File: config.mk
export PLATFORM = ihp-sg13g2
export DESIGN_NAME = mem_subsystem
export DESIGN_NICKNAME = d
export VERILOG_FILES = /design/src/rtl/mem_subsystem.sv
export SDC_FILE = /design/constraint.sdc
export NUM_CORES = 2
export LEC_CHECK = 0
export BUFFER_PORTS_ARGS = -buffer_cell sg13g2_buf_2
export CAP_MARGIN = 20
export CORE_ASPECT_RATIO = 0.9
export CORE_MARGIN = 22
export CORE_UTILIZATION = 51
export CTS_CLUSTER_DIAMETER = 30
export DETAILED_ROUTE_END_ITERATION = 7
export PLACE_DENSITY = 0.7
export REMOVE_ABC_BUFFERS = 1
export SYNTH_ARGS = -nofsm -noshare
export SYNTH_HDL_FRONTEND = slang
export SYNTH_SLANG_ARGS = --single-unit
File: constraint.sdc
create_clock -name clk -period 2.4 [get_ports clk]
set_input_delay 0.24 -clock clk [delete_from_list [all_inputs] [get_ports clk]]
set_output_delay 0.24 -clock clk [all_outputs]
set_load 0.01 [all_outputs]
File: src/rtl/mem_subsystem.sv
// mem_subsystem: word-addressed RAM plus switch/LED I/O registers behind a wait-state FSM.
//
// Ports:
//   clk        system clock, all state updates on the rising edge
//   reset      synchronous active-high reset
//   mem_cmd    2'b00 none, 2'b01 read, 2'b10 write, 2'b11 illegal (ignored)
//   mem_addr   word address
//   write_data store data, sampled with the command
//   read_data  registered load result, held until the next completed read
//   mem_ready  one-cycle pulse when an access has completed
//   sw         board switches, readable at 0x100
//   leds       registered board LEDs, read/write at 0x140
//   bus_err    only when MEM_BUS_ERR_EN is defined: pulses on unmapped access,
//              write to SW, or one cycle after an illegal command in IDLE
//
// Optional feature macro: MEM_BUS_ERR_EN
module mem_subsystem #(
    parameter int DATA_W      = 16,
    parameter int ADDR_W      = 9,
    parameter int RAM_WORDS   = 256,
    parameter int WAIT_STATES = 0
) (
    input  logic              clk,
    input  logic              reset,
    input  logic [1:0]        mem_cmd,
    input  logic [ADDR_W-1:0] mem_addr,
    input  logic [DATA_W-1:0] write_data,
    output logic [DATA_W-1:0] read_data,
    output logic              mem_ready,
    input  logic [7:0]        sw,
    output logic [7:0]        leds
`ifdef MEM_BUS_ERR_EN
    ,
    output logic              bus_err
`endif
);
    localparam logic [1:0] IDLE = 2'd0, BUSY = 2'd1, DONE = 2'd2;
    logic [1:0]        state;
    logic [3:0]        cnt;
    logic              a_wr;
    logic [ADDR_W-1:0] a_addr;
    logic [DATA_W-1:0] a_data;
    logic [DATA_W-1:0] ram [RAM_WORDS];
    logic              ram_hit, sw_hit, led_hit, accept, access;
    logic [DATA_W-1:0] rd_mux;
    // The full-width compare keeps 0x100 and above out of RAM even at 256 words.
    assign ram_hit   = a_addr < ADDR_W'(RAM_WORDS);
    assign sw_hit    = a_addr == ADDR_W'(9'h100);
    assign led_hit   = a_addr == ADDR_W'(9'h140);
    assign accept    = state == IDLE && (mem_cmd == 2'b01 || mem_cmd == 2'b10);
    assign access    = state == BUSY && cnt == 4'd0;
    assign mem_ready = state == DONE;
    assign rd_mux    = ram_hit ? ram[a_addr[7:0]] : sw_hit ? DATA_W'(sw) : led_hit ? DATA_W'(leds) : '0;
    always_ff @(posedge clk) begin
        if (accept) begin
            a_wr   <= mem_cmd[1];
            a_addr <= mem_addr;
            a_data <= write_data;
        end
    end
    // RAM is never cleared; reset only blocks a pending write from committing.
    always_ff @(posedge clk) begin
        if (!reset && access && a_wr && ram_hit) ram[a_addr[7:0]] <= a_data;
    end
    always_ff @(posedge clk) begin
        if (reset) begin
            state     <= IDLE;
            cnt       <= '0;
            read_data <= '0;
            leds      <= '0;
        end else begin
            state <= accept ? BUSY : access ? DONE : state == BUSY ? BUSY : IDLE;
            cnt   <= accept ? 4'(WAIT_STATES) : (state == BUSY && cnt != 4'd0) ? cnt - 4'd1 : cnt;
            if (access && !a_wr) read_data <= rd_mux;
            if (access && a_wr && led_hit) leds <= a_data[7:0];
        end
    end
`ifdef MEM_BUS_ERR_EN
    always_ff @(posedge clk) begin
        if (reset) bus_err <= 1'b0;
        else bus_err <= (state == IDLE && mem_cmd == 2'b11) ||
                        (access && (a_wr ? !(ram_hit || led_hit) : !(ram_hit || sw_hit || led_hit)));
    end
`endif
endmodule

File: ihp-sg13g2_excerpts/config.mk
# Some lines of ihp-sg13g2/config.mk
# A value set with ?= is a default, which the design's own settings replace.
export DONT_USE_CELLS += \
sg13g2_lgcp_1 \
sg13g2_sighold \
sg13g2_slgcp_1 \
sg13g2_dfrbp_2
export IO_PLACER_V ?= Metal2
export IO_PLACER_H ?= Metal3
export MIN_ROUTING_LAYER    ?= Metal2
export MAX_ROUTING_LAYER    ?= Metal5
File: ihp-sg13g2_excerpts/tech.lef
# Some lines of ihp-sg13g2/lef/sg13g2_tech.lef
LAYER Metal1
  TYPE ROUTING ;
  DIRECTION HORIZONTAL ;
  PITCH 0.42 ;
  WIDTH 0.16 ;
END Metal1
LAYER Metal2
  TYPE ROUTING ;
  DIRECTION VERTICAL ;
  PITCH 0.48 ;
  WIDTH 0.20 ;
END Metal2
LAYER Metal3
  TYPE ROUTING ;
  DIRECTION HORIZONTAL ;
  PITCH 0.42 ;
  WIDTH 0.20 ;
END Metal3
LAYER Metal4
  TYPE ROUTING ;
  DIRECTION VERTICAL ;
  PITCH 0.48 ;
  WIDTH 0.20 ;
END Metal4
LAYER Metal5
  TYPE ROUTING ;
  DIRECTION HORIZONTAL ;
  PITCH 0.42 ;
  WIDTH 0.20 ;
END Metal5
# Some lines of ihp-sg13g2/lef/sg13g2_stdcell.lef
SITE CoreSite
  CLASS CORE ;
  SIZE 0.48 BY 3.78 ;
END CoreSite
File: ihp-sg13g2_excerpts/setRC.tcl
# Some lines of ihp-sg13g2/setRC.tcl
# kohm/um and pF/um, for estimates until the routed wires are extracted.
set_layer_rc -layer Metal2 -resistance 2.53519E-03 -capacitance 1.69121E-04
set_layer_rc -layer Metal3 -resistance 1.54329E-03 -capacitance 1.82832E-04
set_layer_rc -layer Metal4 -resistance 6.31424E-04 -capacitance 1.66454E-04
set_layer_rc -layer Metal5 -resistance 6.84051E-04 -capacitance 8.57431E-05
set_wire_rc -signal -resistance 2.07259E-03 -capacitance 1.73072E-04
set_wire_rc -clock -resistance 2.48603E-03 -capacitance 1.44812E-04
File: ihp-sg13g2_excerpts/cells.lib
/* An excerpt, not the whole library; the values are those that the flow read. Cells: for some kinds
   of gate, the type with the most instances after synthesis. Some cells of the worst setup path
   after synthesis are included. Some of that path's arcs have their delay table, with only the
   index points near the path's slews and loads. Where several tables fit an arc's edges, the
   slowest sets its delay; tables that set no delay on this path are left out. The other tables are
   samples, cut to their first index points. Everything else is left out. */
/* ihp-sg13g2/lib/sg13g2_stdcell_typ_1p20V_25C.lib */
library (sg13g2_stdcell_typ_1p20V_25C) {
  delay_model : table_lookup;
  capacitive_load_unit (1,pf);
  leakage_power_unit : "1pW";
  time_unit : "1ns";
  voltage_unit : "1V";
  input_threshold_pct_fall : 50;
  input_threshold_pct_rise : 50;
  nom_temperature : 25;
  nom_voltage : 1.2;
  output_threshold_pct_fall : 50;
  output_threshold_pct_rise : 50;
  slew_lower_threshold_pct_fall : 20;
  slew_lower_threshold_pct_rise : 20;
  slew_upper_threshold_pct_fall : 80;
  slew_upper_threshold_pct_rise : 80;
  operating_conditions (sg13g2_stdcell_typ_1p20V_25C) {
    process : 1;
    temperature : 25;
    voltage : 1.2;
  }
  power_lut_template (POWER_7x7ds1) {
    variable_1 : input_transition_time;
    variable_2 : total_output_net_capacitance;
  }
  lu_table_template (TIMING_DELAY_7x7ds1) {
    variable_1 : input_net_transition;
    variable_2 : total_output_net_capacitance;
  }
  power_lut_template (passive_POWER_7x1ds1) {
    variable_1 : input_transition_time;
  }
  cell (sg13g2_a21oi_1) {
    area : 9.072;
    pin (Y) {
      direction : "output";
      function : "!((A1*A2)+B1)";
      timing () {
        related_pin : "A1";
        timing_sense : negative_unate;
        timing_type : combinational;
        cell_rise (TIMING_DELAY_7x7ds1) {
          index_1 ("0.0186, 0.0966, 0.174");
          index_2 ("0.001, 0.0234");
          values ( \
            "0.0469102, 0.178703", \
            "0.0726478, 0.211162", \
            "0.0867366, 0.238452" \
          );
        }
      }
    }
    pin (A1) {
      direction : "input";
      capacitance : 0.00301392;
    }
    pin (A2) {
      direction : "input";
      capacitance : 0.00304949;
    }
    pin (B1) {
      direction : "input";
      capacitance : 0.00287829;
    }
  }
  cell (sg13g2_buf_1) {
    area : 7.2576;
    cell_leakage_power : 110.317;
    pin (X) {
      direction : "output";
      function : "A";
    }
    pin (A) {
      direction : "input";
      capacitance : 0.00226339;
    }
  }
  cell (sg13g2_buf_4) {
    area : 14.5152;
    pin (X) {
      direction : "output";
      function : "A";
      timing () {
        related_pin : "A";
        timing_sense : positive_unate;
        timing_type : combinational;
        cell_rise (TIMING_DELAY_7x7ds1) {
          index_1 ("0.0186, 0.0966");
          index_2 ("0.001, 0.0936");
          values ( \
            "0.0708627, 0.146472", \
            "0.112562, 0.189354" \
          );
        }
      }
    }
    pin (A) {
      direction : "input";
      capacitance : 0.00370215;
    }
  }
  cell (sg13g2_dfrbpq_1) {
    area : 48.9888;
    cell_leakage_power : 510.516;
    pin (Q) {
      direction : "output";
      function : "IQ";
      timing () {
        related_pin : "CLK";
        timing_sense : non_unate;
        timing_type : rising_edge;
        cell_rise (TIMING_DELAY_7x7ds1) {
          index_1 ("0.0186, 0.0966");
          index_2 ("0.001, 0.0234");
          values ( \
            "0.156312, 0.221556", \
            "0.193883, 0.259702" \
          );
        }
      }
    }
    pin (CLK) {
      direction : "input";
      capacitance : 0.00276968;
      internal_power () {
        rise_power (passive_POWER_7x1ds1) {
          index_1 ("0.0186, 0.0966");
          values ( \
            "0.0110468, 0.0106605" \
          );
        }
      }
    }
    pin (D) {
      direction : "input";
      capacitance : 0.00141962;
    }
    pin (RESET_B) {
      direction : "input";
      capacitance : 0.00508666;
    }
    ff (IQ,IQN) {
      clear : "RESET_B'";
      clocked_on : "CLK";
      next_state : "D";
    }
  }
  cell (sg13g2_mux2_1) {
    area : 18.144;
    cell_leakage_power : 246.339;
    pin (X) {
      direction : "output";
      function : "(!S*A0)+(S*A1)";
      internal_power () {
        related_pin : "S";
        rise_power (POWER_7x7ds1) {
          index_1 ("0.0186, 0.0966");
          index_2 ("0.001, 0.0234, 0.039");
          values ( \
            "0.00907677, 0.00945737, 0.00948487", \
            "0.00898543, 0.00934673, 0.00940513" \
          );
        }
      }
    }
    pin (A0) {
      direction : "input";
      capacitance : 0.00278055;
    }
    pin (A1) {
      direction : "input";
      capacitance : 0.00288461;
    }
    pin (S) {
      direction : "input";
      capacitance : 0.00505031;
    }
  }
  cell (sg13g2_mux4_1) {
    area : 38.1024;
    pin (X) {
      direction : "output";
      function : "(A0*(!S0*!S1))+(A1*(S0*!S1))+(A2*(!S0*S1))+(A3*(S0*S1))";
      timing () {
        related_pin : "A3";
        timing_sense : positive_unate;
        timing_type : combinational;
        cell_fall (TIMING_DELAY_7x7ds1) {
          index_1 ("0.0186, 0.0966, 0.174");
          index_2 ("0.001, 0.0234, 0.039");
          values ( \
            "0.171646, 0.252591, 0.292632", \
            "0.202228, 0.283032, 0.323331", \
            "0.227146, 0.308496, 0.348614" \
          );
        }
      }
    }
    pin (A0) {
      direction : "input";
      capacitance : 0.0027824;
    }
    pin (A1) {
      direction : "input";
      capacitance : 0.00275974;
    }
    pin (A2) {
      direction : "input";
      capacitance : 0.00278105;
    }
    pin (A3) {
      direction : "input";
      capacitance : 0.00284281;
    }
    pin (S0) {
      direction : "input";
      capacitance : 0.00824878;
    }
    pin (S1) {
      direction : "input";
      capacitance : 0.00501805;
    }
  }
  cell (sg13g2_o21ai_1) {
    area : 9.072;
    pin (Y) {
      direction : "output";
      function : "!((A1+A2)*B1)";
      timing () {
        related_pin : "B1";
        timing_sense : negative_unate;
        timing_type : combinational;
        when : "(!A1 * A2)";
        cell_fall (TIMING_DELAY_7x7ds1) {
          index_1 ("0.0186, 0.0966");
          index_2 ("0.001, 0.0234");
          values ( \
            "0.0305325, 0.125421", \
            "0.0513187, 0.164905" \
          );
        }
      }
    }
    pin (A1) {
      direction : "input";
      capacitance : 0.00337155;
    }
    pin (A2) {
      direction : "input";
      capacitance : 0.0033406;
    }
    pin (B1) {
      direction : "input";
      capacitance : 0.00320963;
    }
  }
}
; ---- Word-level counts from Yosys, hierarchy flattened
; Memory sizes are Yosys's and may differ from the RTL's. A register that Yosys moved wholly into a read port is not among the register bits.
; Cells that the tools add are included.
[word_totals]
romBits = 0
word_cells = 42
latchBits = 0
ramBits = 4096
n_memories = 1
inputBits = 37
regBits = 56
[classes]
addsub = 1
reduce_logical = 16
n_shift = 0
multipliers = 0
n_lt_le_gt_ge = 1
div_mod_pow = 0
mux = 9
bitwise = 0
eq_ne = 6
[memory_table]
columns = memory, depth, word_bits, read_ports, rd_clocked_by_memory_dff, write_ports, line
row1 = ram, 256, 16, 1, 1, 1, 43  ; logic [DATA_W-1:0] ram [RAM_WORDS];
[op_table]
columns = cell, n
row1 = two-way mux 8 bit, 3
row2 = "== test 9 bit, second input constant", 2
row3 = two-way mux 16 bit, 1
row4 = logical AND 1 bit, 9
row5 = "< comparator 9 bit, second input constant", 1
row6 = "== test 2 x 1 -> 1 bit, second input constant", 2
row7 = "== test 2 bit, second input constant", 2
row8 = logical NOT 4 bit, 1
row9 = two-way mux 1 bit, 4
row10 = nonzero test 4 bit, 1
row11 = "subtractor 4 x 1 -> 4 bit, second input constant", 1
row12 = logical NOT 1 bit, 2
row13 = logical NOT 2 bit, 1
row14 = two-way mux 2 bit, 1
row15 = OR reduction 2 bit, 1
row16 = logical OR 1 bit, 1

; ---- Logic depth before layout (Yosys ltp)
[depth]
depth_word = 7
ltp_mapped = 14
mapped_depth_nobuf = 8

; ---- Worst setup path after synthesis
; Ideal clock, no wire load.
[synth_timing]
path_type = flip-flop to flip-flop
start = reg with a tool-made name
end = reg read_data[14]
stages_incl_launch_ff = 11
slack_ns = 0.661
required_ns = 2.278
arrival_time_ns = 1.617
path_cell_list = dfrbpq_1 > buf_4 > buf_4 > buf_4 > buf_4 > buf_2 > mux4_1 > mux4_1 > mux4_1 > a21oi_1 > o21ai_1
[synth_lines]
columns = item, line
row1 = "end signal, assigned", 74  ; if (access && !a_wr) read_data <= rd_mux;
row2 = "end, declared", 28  ; output logic [DATA_W-1:0] read_data,

; ---- The excerpt's cells in the synthesized netlist
[synth_cell_usage]
columns = cell_type, n, area_um2
row1 = mux2_1, 4230, 76749.1
row2 = dfrbpq_1, 4160, 203793.4
row3 = mux4_1, 1001, 38140.5
row4 = buf_1, 621, 4507.0
row5 = o21ai_1, 302, 2739.7
row6 = buf_4, 229, 3324.0
row7 = a21oi_1, 136, 1233.8
row8 = other types (31), 2181, 29256.8
row9 = all cells, 12860, 359744.3

; ---- Worst setup path after synthesis, arc by arc
; Ideal clock, no wire load.
[synth_path_start]
path_type = flip-flop to flip-flop
launch_clk_at_ns = 0.0000
[synth_arcs]
columns = cell_type, arc, edge_in_out, input_slew_ns, fanout, output_load_pF, arc_delay_ns
row1 = dfrbpq_1, CLK->Q, rise->rise, 0.0000, 1, 0.0039, 0.1557
row2 = buf_4, A->X, rise->rise, 0.0281, 5, 0.0181, 0.0900
row3 = buf_4, A->X, rise->rise, 0.0357, 7, 0.0270, 0.1013
row4 = buf_4, A->X, rise->rise, 0.0444, 9, 0.0694, 0.1408
row5 = buf_4, A->X, rise->rise, 0.0844, 10, 0.0796, 0.1710
row6 = buf_2, A->X, rise->rise, 0.0944, 10, 0.0839, 0.2156
row7 = mux4_1, S0->X, rise->fall, 0.1792, 1, 0.0027, 0.2671
row8 = mux4_1, A1->X, fall->fall, 0.0396, 1, 0.0028, 0.1764
row9 = mux4_1, A3->X, fall->fall, 0.0393, 1, 0.0030, 0.1871
row10 = a21oi_1, A1->Y, fall->rise, 0.0388, 1, 0.0033, 0.0673
row11 = o21ai_1, B1->Y, rise->fall, 0.0630, 1, 0.0014, 0.0444
[synth_capture]
arrival_time_ns = 1.6167
required_ns = 2.2775
slack_ns = 0.6608

==> out/summary.md <==
The logs give 0.144 for the total routing resource utilization after global routing and 204000 um^2 for the sequential cell area in the final layout. The region available for standard cell placement spans 703000 um^2. After detailed routing, the average wire length per cell comes to 43.8 um. For this run, the detailed router's first-pass iteration total came to 5.

The reported net switching power is 51.8 mW. Clock-pin slew was measured on the worst setup and hold paths at 0.02 ns. The tools report the DRC marker count from the first detailed-route iteration as 8511. In this run the power density over the cells is 552 nW/um^2. The worst hold slack came out at 0.220 ns.

The H-tree was split into 8 levels. Count of nets left with antenna violations after detail routing: 0. For the clock latency on the worst-skew pair, the log shows 0.59 ns. For the number of antenna violations at the first check in global routing, the log shows 12. For the number of max-slew violations in the final report, the log shows 0. The fraction of final layout cells sized beyond drive strength 1 was 0.172. For the pin with the worst max-slew slack, the measured transition is 0.901 ns. The flop and latch count out of synthesis came out at 4160. The run gives 2.92 ns as the data arrival at the endpoint of the critical path.

The wire length of the first global-routing pass is 1240000 um, and the total of max-cap violations is 0. The cell area after placement is 394000 um^2. The post-route total power is 263 mW.

The library cell used most frequently in the layout, excluding fill and tap cells, is mux2_1. The logs give 0.641 for the worst-case headroom to the max-slew limit and -0.0692 ns for the slack of the critical path. Worst ir drop on vdd: 0.0193 V. Summed over all cells, the static leakage comes to 18900 nW. In the synthesized netlist, the number of instances is 12.9k.

The final layout contains routed wiring with a total length of 899000 um. The area share of and/or/nand/nor cells after synthesis was 0.0301. The required time reported for the critical path endpoint is 2.85 ns, and the worst setup slack before clock tree synthesis is -0.468 ns.

For the number of synthesis warnings, the log shows 1. The floorplan die width is 929 um, and the number of tap instances is 0. For the clock skew after layout, the log shows 0.0262 ns. The run gives 0.678 as the share of the core filled with cells. The path category of the worst min-delay check was in -> reg. The final critical-path share of the clock period is 1.03. The run gives 0 as the overflow left after global routing. In the layout the commonest cells are mux2_1 (4230), tiehi (4160), dfrbpq_1 (4158). Main combinational cell family by area after synthesis: multiplexers.

Along the worst path, the maximum fanout reaches 8. Setup violations remaining at the end of the flow were counted as 3. The wire length the detailed router placed on Metal2 was 428000 um; the length of routed Metal3 wiring was 412000 um. The flow ran to the end, but the final reports show violations.

The tools report the kind of capture point of the worst setup path as a register. The part of the power in registers is 0.365, and the maximum clock insertion buffer count is 5. The switching fraction of total power is 0.197. Dividing the detail-routed via count by the number of cells gives 6.20. The run gives 27.9k as the layout filler cell count. Count of input and output buffers: 61. The boundary pin count came out at 62.

The highest layer touched by signal routing is Metal5. The largest net degree at the start of global routing was 17. Post-layout instance area: 476000 um^2.

The run gives 51300 um as the total Metal4 wirelength after detailed routing. The total clock sinks is 4160, and the total number of vias is 127k. After legalization and detailed placement, the total HPWL measured 670000 um. Compared with the post-synthesis result, the final layout area differs by 32.4%. The die covers 781000 um^2. The number of global-route vias before repair was 133k. The tools report the distinct cell type count of the synthesized netlist as 38.

The fraction of power consumed by the clock network is 0.523. The max-fanout violation count is 5. The count of unresolved DRC violations after routing is 0. For the peak clock frequency supported by timing, the log shows 0.405 GHz.

The row count was 210; the mean cell area of the mapped netlist was 28.0 um^2. The starting utilization of the core area is 0.512, and the internal power consumption is 211 mW. Buffers inserted during clock tree synthesis total 1409.

The clock period minus final worst setup slack came out at 2.47 ns. TritonCTS built the clock tree. The final reports fail on max-fanout violations, negative setup slack.

Synthesized-area fraction occupied by ao, oa, aoi and oai cells: 0.0202. Critical path startpoint category: a register. The tools report the total number of nets in the final design as 19.7k. The share of synthesized area spent on multiplexers works out to 0.319. The multi-input combinational cells in the finished layout cover a total of 133000 um^2. The routability congestion estimate is 0.605. The run gives 0 as the final-report hold violation count. The class of the most critical setup path was reg -> reg. XOR/XNOR share of the synthesized area: 0.0000403.

The clock tree root driver cell is buf_16. For the post-synthesis sequential area ratio, the log shows 0.566. The power share of the combinational group is 0.112, and the height of the chip is 841 um.

Setup repair after global routing could not meet its margin everywhere. The post-synthesis instance area was 360000 um^2.
-- worst max-delay path, stage by stage (launching register included) --
cell and delay [ns]:
dfrbpq_1 0.22, buf_8 0.15, buf_8 0.13, buf_8 0.11
buf_2 0.10, mux4_1 0.10, nand2b_1 0.07, o21ai_1 0.15
a221oi_1 0.66, buf_2 0.28, nor3_2 0.06, a221oi_1 0.12
nand4_1 0.14, nand2_1 0.05
-- repair_timing --
item | 4_1_cts | 5_1_grt
pin swaps | 20 | 46
resized for setup | 71 | 111
hold endpoints to repair | 48 | 0
hold buffers | 40 | 0
setup buffers | 7 | 32
endpoints found under the setup margin | 14 | 24
-- state kept, by name (all words and copies together) (netlist names), named ones only --
signal,cells
ram,4096
leds,8
cnt,4
a_addr,9
state,2
read_data,16
a_wr,1
a_data,16
-- path summary, 6_finish.rpt --
path	start	end	slack, ns	cells past startpoint
setup / recovery	register	read_data[11]	-0.07	13
hold reg to reg	cnt[3]	cnt[3]	0.30	2
hold / removal	write_data[11]	a_data[11]	0.22	3
setup reg to reg	register	read_data[11]	-0.07	13
-- per-stage QoR --
stage	std cells	TNS [ns]
floorplan	15500	-1622.09
global placement	18100	-1.93
detailed placement	18100	-1.87
CTS	20500	-0.134
global route	20500	-0.512
finish	20500	-0.141
-- power groups by stage --
| stage | clock [mW] | combinational [mW] | sequential (mW) |
|---|---|---|---|
| 2_1_floorplan | 0 | 21.1 | 98.6 |
| 3_3_place_gp | 0 | 28.1 | 96.7 |
| 3_5_place_dp | 0 | 28.2 | 96.7 |
| 4_1_cts | 137 | 28.6 | 96.0 |
| 5_1_grt | 141 | 30.6 | 96.1 |
| 6_report | 138 | 29.5 | 96.0 |
-- cell type report --
| type | instances | area share |
|---|---|---|
| sequential | 4160 | 0.428 |
| multi-input combinational | 7149 | 0.280 |
| clock buffer | 1757 | 0.160 |
| tie | 4160 | 0.0634 |
| timing repair buffer | 2727 | 0.0603 |
| clock inverter | 545 | 0.00775 |
| inverter | 16 | 0.000187 |
| antenna | 11 | 0.000126 |
-- synth_stat cells (all sizes together) --
master / instances / area, um^2
a21o: 16 / 203
mux2: 4230 / 76700
dfrbpq: 4160 / 204000
a21oi: 136 / 1230
nand2: 380 / 3220
nor4: 41 / 501
nor2b: 45 / 412
nor3: 61 / 561
xnor2: 1 / 14.5
a22oi: 155 / 1680
or2: 16 / 145
and2: 59 / 537
o21ai: 302 / 2740
nor2: 248 / 1990
nand3: 65 / 590
or3: 4 / 50.8
nand3b: 2 / 25.4
buf: 1534 / 22900
a221oi: 96 / 1390
tiehi: 1 / 7.26
and3: 7 / 88.9
nand4: 37 / 403
nand2b: 237 / 2160
or4: 7 / 102
and4: 3 / 43.5
mux4: 1001 / 38100
inv: 16 / 87.1
-- metal layers --
metal	vias to the layer above	track usage
Metal1	62000	-
Metal2	61100	0.320
Metal3	4044	0.241
Metal4	279	0.0175
Metal5	-	0.00384
-- logic make-up (layout without fill, tap and decap cells) --
group | after synthesis | count (layout)
mux | 5231 | 5231
compound gates | 705 | 705
other cells | 1 | 4171
flops | 4160 | 4160
xor+xnor | 1 | 1
simple gates | 1212 | 1212
buf+inv | 1550 | 5045
Note: power is estimated with default switching activity, not from simulation.
